===== src/rtl/uart_rx_os.sv =====
// uart_rx_os: 16x-oversampling UART receiver.
//
// The asynchronous rx line is synchronised. A falling edge is confirmed at the
// middle of the start bit, and each data bit is then sampled at its centre, LSB
// first. The stop bit is checked last. A good frame updates rx_data_o and pulses
// rx_valid_o for one clk. A low stop bit pulses frame_err_o instead, and the
// receiver then waits for the line to return high before it accepts another frame.
//
// Optional feature: define UART_RX_PARITY_EN to insert a parity bit between the
// data bits and the stop bit. The parity sense is set by PARITY_ODD. When the
// macro is undefined, parity_err_o is tied low.
//
// Ports:
//   clk          system clock
//   rst          synchronous, active-high reset
//   baud_tick_i  single-clk pulse at SMP_RATE x baud rate
//   rx_i         asynchronous serial line, idle high
//   rx_data_o    last received word, LSB = first bit on the wire
//   rx_valid_o   one-clk pulse: rx_data_o updated
//   frame_err_o  one-clk pulse: stop bit sampled low
//   parity_err_o one-clk pulse: parity mismatch (alongside rx_valid_o)
module uart_rx_os #(
    parameter int unsigned DATA_BITS  = 8,
    parameter int unsigned SMP_RATE   = 16,
    parameter int unsigned PARITY_ODD = 0
) (
    input  logic                 clk,
    input  logic                 rst,
    input  logic                 baud_tick_i,
    input  logic                 rx_i,
    output logic [DATA_BITS-1:0] rx_data_o,
    output logic                 rx_valid_o,
    output logic                 frame_err_o,
    output logic                 parity_err_o
);

    localparam int unsigned TickW = $clog2(SMP_RATE);
    localparam int unsigned BitW  = $clog2(DATA_BITS + 1);

    localparam logic [TickW-1:0] TickMid  = TickW'(SMP_RATE / 2 - 1);
    localparam logic [TickW-1:0] TickLast = TickW'(SMP_RATE - 1);
    localparam logic [BitW-1:0]  BitLast  = BitW'(DATA_BITS - 1);

    typedef enum logic [2:0] {
        StIdle,
        StStart,
        StData,
        StParity,
        StStop,
        StWaitHigh
    } state_e;

    logic                 rx_meta_q, rx_s_q;
    state_e               state_q, state_d;
    logic [TickW-1:0]     tick_cnt_q, tick_cnt_d;
    logic [BitW-1:0]      bit_cnt_q, bit_cnt_d;
    logic [DATA_BITS-1:0] shift_q, shift_d;
    logic [DATA_BITS-1:0] rx_data_q, rx_data_d;
    logic                 rx_valid_q, rx_valid_d;
    logic                 frame_err_q, frame_err_d;

`ifdef UART_RX_PARITY_EN
    localparam logic ParOdd = (PARITY_ODD != 0);
    logic parity_q, parity_d;
    logic parity_err_q, parity_err_d;
`else
    logic unused_parity_odd;
    assign unused_parity_odd = ^PARITY_ODD;
`endif

    // Two-flop synchroniser; resets to the idle line level.
    always_ff @(posedge clk) begin
        if (rst) begin
            rx_meta_q <= 1'b1;
            rx_s_q    <= 1'b1;
        end else begin
            rx_meta_q <= rx_i;
            rx_s_q    <= rx_meta_q;
        end
    end

    always_comb begin
        state_d     = state_q;
        tick_cnt_d  = tick_cnt_q;
        bit_cnt_d   = bit_cnt_q;
        shift_d     = shift_q;
        rx_data_d   = rx_data_q;
        rx_valid_d  = 1'b0;
        frame_err_d = 1'b0;
`ifdef UART_RX_PARITY_EN
        parity_d     = parity_q;
        parity_err_d = 1'b0;
`endif
        if (baud_tick_i) begin
            unique case (state_q)
                StIdle: begin
                    if (!rx_s_q) begin
                        tick_cnt_d = '0;
                        state_d    = StStart;
                    end
                end
                StStart: begin
                    if (tick_cnt_q == TickMid) begin
                        if (!rx_s_q) begin
                            tick_cnt_d = '0;
                            bit_cnt_d  = '0;
                            state_d    = StData;
                        end else begin
                            // Start bit gone high by mid-bit: treat as a glitch.
                            state_d = StIdle;
                        end
                    end else begin
                        tick_cnt_d = tick_cnt_q + TickW'(1);
                    end
                end
                StData: begin
                    if (tick_cnt_q == TickLast) begin
                        tick_cnt_d = '0;
                        shift_d    = {rx_s_q, shift_q[DATA_BITS-1:1]};
                        bit_cnt_d  = bit_cnt_q + BitW'(1);
                        if (bit_cnt_q == BitLast) begin
`ifdef UART_RX_PARITY_EN
                            state_d = StParity;
`else
                            state_d = StStop;
`endif
                        end
                    end else begin
                        tick_cnt_d = tick_cnt_q + TickW'(1);
                    end
                end
`ifdef UART_RX_PARITY_EN
                StParity: begin
                    if (tick_cnt_q == TickLast) begin
                        tick_cnt_d = '0;
                        parity_d   = rx_s_q;
                        state_d    = StStop;
                    end else begin
                        tick_cnt_d = tick_cnt_q + TickW'(1);
                    end
                end
`endif
                StStop: begin
                    if (tick_cnt_q == TickLast) begin
                        tick_cnt_d = '0;
                        if (rx_s_q) begin
                            rx_data_d  = shift_q;
                            rx_valid_d = 1'b1;
`ifdef UART_RX_PARITY_EN
                            parity_err_d = (parity_q != ((^shift_q) ^ ParOdd));
`endif
                            state_d = StIdle;
                        end else begin
                            frame_err_d = 1'b1;
                            state_d     = StWaitHigh;
                        end
                    end else begin
                        tick_cnt_d = tick_cnt_q + TickW'(1);
                    end
                end
                StWaitHigh: begin
                    // A held-low line (break) must not be decoded as frames.
                    if (rx_s_q) begin
                        state_d = StIdle;
                    end
                end
                default: state_d = StIdle;
            endcase
        end
    end

    always_ff @(posedge clk) begin
        if (rst) begin
            state_q     <= StIdle;
            tick_cnt_q  <= '0;
            bit_cnt_q   <= '0;
            shift_q     <= '0;
            rx_data_q   <= '0;
            rx_valid_q  <= 1'b0;
            frame_err_q <= 1'b0;
        end else begin
            state_q     <= state_d;
            tick_cnt_q  <= tick_cnt_d;
            bit_cnt_q   <= bit_cnt_d;
            shift_q     <= shift_d;
            rx_data_q   <= rx_data_d;
            rx_valid_q  <= rx_valid_d;
            frame_err_q <= frame_err_d;
        end
    end

`ifdef UART_RX_PARITY_EN
    always_ff @(posedge clk) begin
        if (rst) begin
            parity_q     <= 1'b0;
            parity_err_q <= 1'b0;
        end else begin
            parity_q     <= parity_d;
            parity_err_q <= parity_err_d;
        end
    end
    assign parity_err_o = parity_err_q;
`else
    assign parity_err_o = 1'b0;
`endif

    assign rx_data_o   = rx_data_q;
    assign rx_valid_o  = rx_valid_q;
    assign frame_err_o = frame_err_q;

endmodule


===== config.mk =====
export PLATFORM = ihp-sg13g2
export DESIGN_NAME = uart_rx_os
export DESIGN_NICKNAME = d
export VERILOG_FILES = /design/src/rtl/uart_rx_os.sv
export SDC_FILE = /design/constraint.sdc
export NUM_CORES = 1
export LEC_CHECK = 0
export BUFFER_PORTS_ARGS = -buffer_cell sg13g2_buf_2
export CAP_MARGIN = 20
export CORE_MARGIN = 20
export CORE_UTILIZATION = 50
export CTS_BUF_LIST = sg13g2_buf_16
export CTS_CLUSTER_DIAMETER = 120
export DETAILED_ROUTE_END_ITERATION = 16
export HOLD_SLACK_MARGIN = 0.12
export PLACE_DENSITY = 0.71
export SYNTH_ARGS = -nofsm -noshare
export SYNTH_HDL_FRONTEND = slang
export SYNTH_SLANG_ARGS = --single-unit
export TNS_END_PERCENT = 100

===== constraint.sdc =====
create_clock -name clk -period 1.4 [get_ports clk]
set_input_delay 0.42 -clock clk [delete_from_list [all_inputs] [get_ports clk]]
set_output_delay 0.42 -clock clk [all_outputs]
set_load 0.01 [all_outputs]

==> results of run 1 <==
[layout make-up]
type	count	area share, %
timing repair buffer	34	6.97
multi-input combinational	149	36.4
inverter	6	0.842
clock inverter	1	0.140
sequential	31	39.1
clock buffer	9	10.5
tie	32	5.99
[per-layer routing]
metal / share of wire (%) / vias up
Metal1: - / 805
Metal2: 53 / 635
Metal3: 44 / 24
Metal4: 2.7 / 0
Metal5: 0 / -
[sequential cells by signal (all words and copies together) (netlist names)]
| name | cells |
|---|---|
| shift_q | 8 |
| tick_cnt_q | 4 |
| bit_cnt_q | 4 |
| frame_err_o | 1 |
| rx_data_o | 8 |
| rx_valid_o | 1 |
| rx_meta_q | 1 |
| state_q | 3 |
| rx_s_q | 1 |
[worst max-delay path by stage]
stage	from	end	slack, ps	cells after the start
CTS	state_q[0]	bit_cnt_q[2]	140	5
detailed placement	baud_tick_i	bit_cnt_q[0]	130	5
global placement	baud_tick_i	bit_cnt_q[2]	160	5
finish	tick_cnt_q[3]	rx_data_o[2]	180	6
floorplan	tick_cnt_q[3]	rx_data_o[6]	180	8
global route	tick_cnt_q[3]	rx_data_o[2]	60	6
[cell usage in the layout (no fill, tap or decap)]
| master | count |
|---|---|
| nand2_1 | 36 |
| dfrbpq_1 | 31 |
| tiehi | 31 |
| a21oi_1 | 25 |
| buf_1 | 21 |
| o21ai_1 | 15 |
| buf_2 | 13 |
| nand2b_1 | 11 |
| nor2_1 | 9 |
| buf_16 | 9 |
| inv_1 | 7 |
| nand3_1 | 7 |
| nor2b_1 | 6 |
| and2_1 | 6 |
| a21o_1 | 4 |
| nand4_1 | 3 |
| nor3_2 | 3 |
| a22oi_1 | 3 |
| or2_1 | 3 |
| a221oi_1 | 2 |
| mux2_1 | 2 |
| and4_1 | 2 |
| or3_1 | 2 |
| nor3_1 | 2 |
| or4_2 | 2 |
| nor4_1 | 1 |
| nor4_2 | 1 |
| and3_1 | 1 |
| nand3b_1 | 1 |
| xnor2_1 | 1 |
| or4_1 | 1 |
| tielo | 1 |
[cells by family after synthesis]
logic type	after synthesis	share of synthesized area (%)
AOI/OAI and AO/OA	49	15.1
and+or+nand+nor	97	27.8
DFF	31	48.3
muxes	2	1.15
other	2	0.461
buffers and inverters	20	6.75
xor gates and xnor gates	1	0.461
[what timing repair did]
| action | CTS | global route |
|---|---|---|
| setup buffers | 0 | 0 |
| hold buffers | 0 | 0 |
| gates resized for setup | 0 | 1 |
| endpoints found under the hold margin | 0 | 0 |
| setup endpoints to repair | 0 | 3 |
[report_power, final]
group          switching, uW  internal [uW]
Clock                    312            933
Sequential              10.2           1210
Combinational           91.3           54.8
[synth_stat cells, types with 3 or more instances]
library cell and instances:
a21o_1 4, a21oi_1 25, a22oi_1 3, and2_1 6, buf_1 7, buf_2 4, dfrbpq_1 31, inv_1 6
nand2_1 36, nand2b_1 11, nand3_1 7, nand4_1 3, nor2_1 9, nor2b_1 6, nor3_2 3, o21ai_1 15
or2_1 3
[through the flow]
step / cells / power, uW
after floorplan: 232 / 1340
after global placement: 252 / 1380
after detailed placement: 252 / 1370
after CTS: 262 / 2630
after global routing: 262 / 2690
final: 262 / 2620
==> reports/qor.csv, run 1 <==
metric;value;unit
Vias;1464;
Critical R2R Launch;tick_cnt_q[3];
min cycle time layout;1220;ps
via/cell ratio;5.59;
final instance area;3880;um2
Antenna Violating Nets Remaining;0;
DIE WIDTH;119;um
largest net degree at the start of global routing;9;
Die Span Y;119;um
Fillers;303;
Hold Crit Endpoint;rx_s_q;
WL final;4940;um
cell taking the most area after synthesis;dfrbpq_1;
clk slew on worst S/H paths;20;ps
startpoint types;flop;
R2R cell count;6;
Main synth FF type;dfrbpq_1;
HP Start;rx_meta_q;
post-DP HPWL;3650;um
hold_ws;281;ps
CTS tree;done;
IO Port Bufs;13;
maximum VDD drop;6120;uV
busiest grt layer;Metal2;
number of global-route vias before repair;1543;
antenna fix cells;0;
buffers plus inverters on the worst setup path;1;
WS Path Type;reg -> reg;
worst path required time;1430;ps
post-synth top area share;48.3;%
period utilisation layout;87.3;%
fin util;65.2;%
Synth Instances;202;
worst path arrival time;1260;ps
FMAX;818;MHz
Synth Cell Area;3150;um2
setup ws final;178;ps
Min-Delay Path Class;reg -> reg;
Pleak;0.151;uW
Area contributors post-synth;dfrbpq_1 48%, nand2_1 8.3%, a21oi_1 7.2%, o21ai_1 4.3%, nand2b_1 3.2%;
DR iter-0 viols;67;
CP peak stage delay;250;ps
area delta synth->final;23.3;%
Netlist cell types;32;
syn avg cell area;15.6;um2
die area;14200;um2
initial antenna violation count;0;
max-fanout violation count;0;
GRT Util Overall;5.45;%
Tap Cells;0;
CTS buffer count;9;
crit-path cells;nand4_1 -> nor3_2 -> and4_1 -> buf_1 -> nand2b_1 -> a21oi_1;
Max stage delay cell, worst path;and4_1;
Post-Place Cell Area;3450;um2
Seq cells post-synth;31;
WHS Path Cells;1;
Metal2 Wirelength;2610;um
status;finished, final reports clean;
power density over the cells;674;nW/um2
root buffer cell;buf_16;
Clock Latency Late Sink;160;ps
max-cap violations;0;
H-tree depth;3;
Ports;15;
Metal4 WL;131;um
GP Congestion;0.468;
pre-CTS setup slack;126;ps
fin. max-slew vios;0;
GR Overflow Total;0;
Final Hold Vio Count;0;
RSZ-0062 raised after global routing;false;
r2r setup slk;180;ps
DR WL/cell;18.9;um
nets;267;
GR Layer Usage Metal4;0;%
WL Metal3;2190;um
worst reg2reg path endpoint;rx_data_o[2];
crit-path leading delay family;simple AND/OR/NAND/NOR gates;
DRT Pass-1 Iters;4;
GR Metal3 Demand/Resource;8.23;%
first-pass GRT wire length;8660;um
Rows;20;
final setup fails;0;
setup_tns;0;ps
Synthesis Warnings;1;
Sink Count;31;
Multi-input gate area;1410;um2
Critical Path End Type;flop;
FF+latch area;1520;um2
share of cells above drive strength 1;10.7;%
# DRC;0;
Bufs on Longest Clock Path;2;
Worst Skew;2.11;ps
Slew @ Worst Pin;281;ps
Core Region;5950;um2
starting density of the core;52.9;%
Metal2 GRT Util;14.4;%
sequential area share after synthesis;48.3;%
relative slew slack;88.8;%
Critical Path Fanout Max;8;
No activity file was read; power rests on OpenSTA's default activity.
==> inputs of run 2 (changes only) <==
Settings changed: ABC_AREA from default to 1, PLACE_DENSITY 0.71 to 0.72.
==> run 2 against run 1 <==
Sequential power increased by 7%. Flip-flop and latch count unchanged. Sequential share of layout area grew 3.0 points. Cell area shrank 7.2%. Non-clock buffer count down 13. Critical path depth up 3. Via count decreased by 14%. Setup slack better by 32 ps. Largest power group is now sequential cells.
==> reports/qor.csv, run 2 <==
metric;value;unit
status;finished, final reports clean;
Seq cells post-synth;31;
post-DP HPWL;3160;um
Pleak;0.136;uW
crit-path cells;nand2_2 -> nor2b_2 -> nand2_2 -> nor2_2 -> inv_2 -> nor2b_2 -> buf_1 -> o21ai_1 -> a21oi_2;
CTS tree;done;
Post-synth top cells;33 x nand2_1, 31 x dfrbpq_1, 23 x a21oi_1;
area delta synth->final;26.0;%
worst path required time;1440;ps
startpoint types;flop;
largest net degree at the start of global routing;9;
DIE WIDTH;116;um
crit path launch;tick_cnt_q[1];
die area;13400;um2
syn avg cell area;15.0;um2
Int Pwr;2370;uW
GRT Util Overall;4.79;%
DR iter-0 viols;53;
Core Region;5410;um2
Critical Path End Type;flop;
max-cap violations;0;
Bufs on Longest Clock Path;2;
Slew @ Worst Pin;201;ps
WS Path Type;reg -> reg;
sequential area share after synthesis;53.1;%
min cycle time layout;1190;ps
sw power;597;uW
WL final;4120;um
initial antenna violation count;0;
Synth Instances;190;
Tap Cells;0;
Area contributors post-synth;dfrbpq_1 53%, nand2_1 8.4%, a21oi_1 7.3%, o21ai_1 6.3%, nor2_1 4.6%;
clk slew on worst S/H paths;20;ps
CTS resizes;0;
setup ws final;210;ps
Min-Delay Path Class;reg -> reg;
FMAX;840;MHz
cell taking the most area after synthesis;dfrbpq_1;
IO Port Bufs;13;
Comb pwr share;14.2;%
Antenna Violating Nets Remaining;0;
most common cell in the netlist;nand2_1;
power density over the cells;824;nW/um2
antenna fix cells;0;
hold_buf cts;0;
Clock Latency Late Sink;160;ps
HP Start;rx_meta_q;
Netlist cell types;24;
# DRC;0;
GP Congestion;0.481;
Ports;15;
worst path arrival time;1230;ps
Final Hold Vio Count;0;
starting density of the core;52.8;%
Synth Cell Area;2860;um2
post-synth top area share;53.1;%
sequential cell fraction of total power;44.2;%
pre-CTS setup slack;132;ps
RSZ-0062 raised after global routing;false;
Synthesis Warnings;1;
max-fanout violation count;0;
maximum VDD drop;9640;uV
DR WL/cell;16.8;um
commonest non-fill, non-tap cell in the layout;nand2_1;
share of cells above drive strength 1;16.7;%
root buffer cell;buf_16;
Worst Skew;2.40;ps
Clock Power Share;41.7;%
DRT Pass-1 Iters;6;
sw frac;20.1;%
H-tree depth;3;
via/cell ratio;5.14;
Sink Count;31;
CTS buffer count;9;
fin. max-slew vios;0;
Rows;19;
first-pass GRT wire length;7250;um
Die Span Y;116;um
setup_tns;0;ps
Vias;1260;
period utilisation layout;85.0;%
CP peak stage delay;210;ps
nets;250;
GR Overflow Total;0;
most frequent cells in the layout;33 x nand2_1, 31 x dfrbpq_1, 31 x tiehi;
number of global-route vias before repair;1301;
setup repair bufs after CTS;0;
final setup fails;0;
relative slew slack;92.0;%
Main synth FF type;dfrbpq_1;
Max stage delay cell, worst path;dfrbpq_1;
Critical Path Fanout Max;6;
Critical R2R Launch;tick_cnt_q[1];
==> run 2: worst max-delay path, delay by kind of cell, from the launching register on <==
kind,cells,cell delay [ps]
and+or+nand+nor,5,490
AOI/OAI and AO/OA,2,160
DFF,1,210
buffers and inverters,2,210
==> run 2: cell families (layout without fill, tap and decap cells) <==
| logic type | Yosys count | in the layout | share of synthesized area, % |
|---|---|---|---|
| flops | 31 | 31 | 53.1 |
| simple gates | 85 | 85 | 25.1 |
| buf+inv | 27 | 52 | 6.60 |
| other cells | 2 | 32 | 0.508 |
| compound gates | 45 | 45 | 14.7 |
==> run 2: final cells by class <==
cell class / count / area [um2]
clock buffer: 9 / 408
clock inverter: 1 / 5.44
fill: 270 / 1810
inverter: 21 / 120
multi-input combinational: 130 / 1140
sequential: 31 / 1520
tie: 32 / 232
timing repair buffer: 21 / 180
==> run 2: final timing paths <==
path,end,cells past startpoint,slack [ps]
min,rx_s_q,1,270
max,rx_data_o[7],9,210
min reg2reg,rx_s_q,1,270
max reg2reg,rx_data_o[7],9,210
==> run 2: per-stage QoR <==
step           instance area [um2]  total power (uW)  hold slack, ps  instances  utilization, %
2_1_floorplan                 3080              1650             253        220               -
3_3_place_gp                  3190              1730             256        235            58.9
3_5_place_dp                  3190              1730             260        235            58.9
4_1_cts                       3600              2980             265        245            66.5
5_1_grt                       3600              3080             282        245            66.5
6_report                      3600              2970             265        245            66.5
==> run 2: per-layer routing <==
layer | vias up | routed length, um | GRT usage, %
Metal5 | - | 0 | 0
Metal4 | 0 | 70 | 0
Metal3 | 12 | 1860 | 7.71
Metal2 | 535 | 2190 | 12.0
Metal1 | 713 | - | -
==> run 2: power by group through the flow <==
stage | logic [uW] | clock network [uW] | registers (uW)
global route | 475 | 1290 | 1310
floorplan | 348 | 0 | 1310
finish | 420 | 1240 | 1310
CTS | 414 | 1260 | 1310
detailed placement | 411 | 0 | 1320
global placement | 416 | 0 | 1320
==> inputs of run 3 (changes only) <==
Clock period 1.4 ns to 1.2 ns, I/O delays scaled along.
==> run 3 against run 2 <==
Core utilization increased by 2.4 points. Worst hold slack got worse by 2.7 ps. Die area unchanged. Count of clock-buffer cells in the layout unchanged. Largest power group unchanged. Sequential share of layout area decreased by 1.4 points. Via count increased by 3.2%. Critical path depth decreased by 2. Non-clock buffer count increased by 12.
==> reports/qor.csv, run 3 (synthesis gave the netlist of run 2 again) <==
metric;value;unit
Min-Delay Path Class;reg -> reg;
Bufs on Longest Clock Path;2;
initial antenna violation count;0;
final instance area;3730;um2
Final Hold Vio Count;0;
period utilisation layout;92.2;%
worst path required time;1220;ps
largest net degree at the start of global routing;9;
FF+latch area;1520;um2
Multi-input gate area;1160;um2
nets;262;
Antenna Violating Nets Remaining;0;
min cycle time layout;1110;ps
GRT Util Overall;5.04;%
antenna fix cells;0;
via/cell ratio;5.06;
H-tree depth;3;
sequential cell fraction of total power;43.3;%
Clock Latency Late Sink;160;ps
DR WL/cell;17.8;um
fin. max-slew vios;0;
WS Path Type;reg -> reg;
first-pass GRT wire length;7650;um
Fillers;278;
root buffer cell;buf_16;
IO Port Bufs;13;
GP Congestion;0.489;
buffers plus inverters on the worst setup path;2;
Die Span Y;116;um
share of cells above drive strength 1;19.5;%
DIE WIDTH;116;um
Worst Skew;1.83;ps
status;finished, final reports clean;
die area;13400;um2
max-fanout violation count;0;
hold_ws;263;ps
clk slew on worst S/H paths;20;ps
WHS Path Cells;1;
WL final;4570;um
GR Overflow Total;0;
DR iter-0 viols;40;
hold_buf cts;0;
FMAX;904;MHz
area delta synth->final;30.5;%
pre-CTS setup slack;48.2;ps
number of global-route vias before repair;1365;
Post-Place Cell Area;3250;um2
Vias;1300;
final setup fails;0;
maximum VDD drop;11400;uV
GR Metal3 Demand/Resource;8.31;%
CP peak stage delay;240;ps
crit-path leading delay family;simple AND/OR/NAND/NOR gates;
worst path arrival time;1130;ps
Core Region;5410;um2
# DRC;0;
post-DP HPWL;3240;um
Int Pwr;2790;uW
Sink Count;31;
Comb pwr share;15.5;%
Rows;19;
starting density of the core;52.8;%
Pleak;0.127;uW
most frequent cells in the layout;31 x nand2_1, 31 x tiehi, 29 x dfrbpq_1;
Max stage delay cell, worst path;dfrbpq_1;
setup ws final;93.4;ps
power density over the cells;949;nW/um2
GR Layer Usage Metal4;0;%
startpoint types;flop;
Critical Path End Type;flop;
CTS tree;done;
relative slew slack;93.4;%
R2R cell count;7;
sw frac;21.2;%
Tap Cells;0;
Stages on worst setup path;7;
sw power;750;uW
CTS buffer count;9;
max-cap violations;0;
busiest grt layer;Metal2;
Clock Power Share;41.2;%
Critical Path Fanout Max;6;
Metal2 GRT Util;12.4;%
Slew @ Worst Pin;165;ps
DRT Pass-1 Iters;4;
crit-path cells;nand3_1 -> inv_2 -> nor3_2 -> nor2_2 -> buf_1 -> o21ai_1 -> a21oi_1;
Ports;15;
[run 3: final timing paths]
kind,startpoint,to,slack [ps]
setup reg to reg,state_q[1],tick_cnt_q[0],90
hold / removal,rx_meta_q,rx_s_q,260
setup / recovery,state_q[1],tick_cnt_q[0],90
hold reg to reg,rx_meta_q,rx_s_q,260
[run 3: final cells by class]
cell class / count / area share [%]
Sequential cell: 31 / 40.8
Multi-Input combinational cell: 130 / 31.1
Clock buffer: 9 / 10.9
Timing Repair Buffer: 33 / 7.63
Tie cell: 32 / 6.22
Inverter: 21 / 3.21
Clock inverter: 1 / 0.146
[run 3: power by group through the flow]
stage                     logic (uW)  registers [uW]  clock network, uW
after global routing             621            1540               1520
after CTS                        510            1530               1480
after floorplan                  406            1530                  0
final                            549            1530               1460
after detailed placement         505            1540                  0
after global placement           502            1540                  0
[run 3: per-stage QoR]
step	util [%]	std cells	TNS [ps]	total power (uW)
after floorplan	-	220	0	1930
after global placement	60.1	242	0	2040
after detailed placement	60.1	242	0	2040
after CTS	67.8	252	0	3520
after global routing	69.0	257	-11.3	3680
final	69.0	257	0	3540
[run 3: repair_timing]
item,4_1_cts,5_1_grt
setup buffers,0,5
endpoints found under the setup margin,0,22
resized for setup,0,9
[run 3: routing by layer]
| metal | vias up | routed length (um) |
|---|---|---|
| Metal4 | 0 | 70 |
| Metal3 | 12 | 2020 |
| Metal2 | 548 | 2490 |
| Metal1 | 740 | - |
| Metal5 | - | 0 |
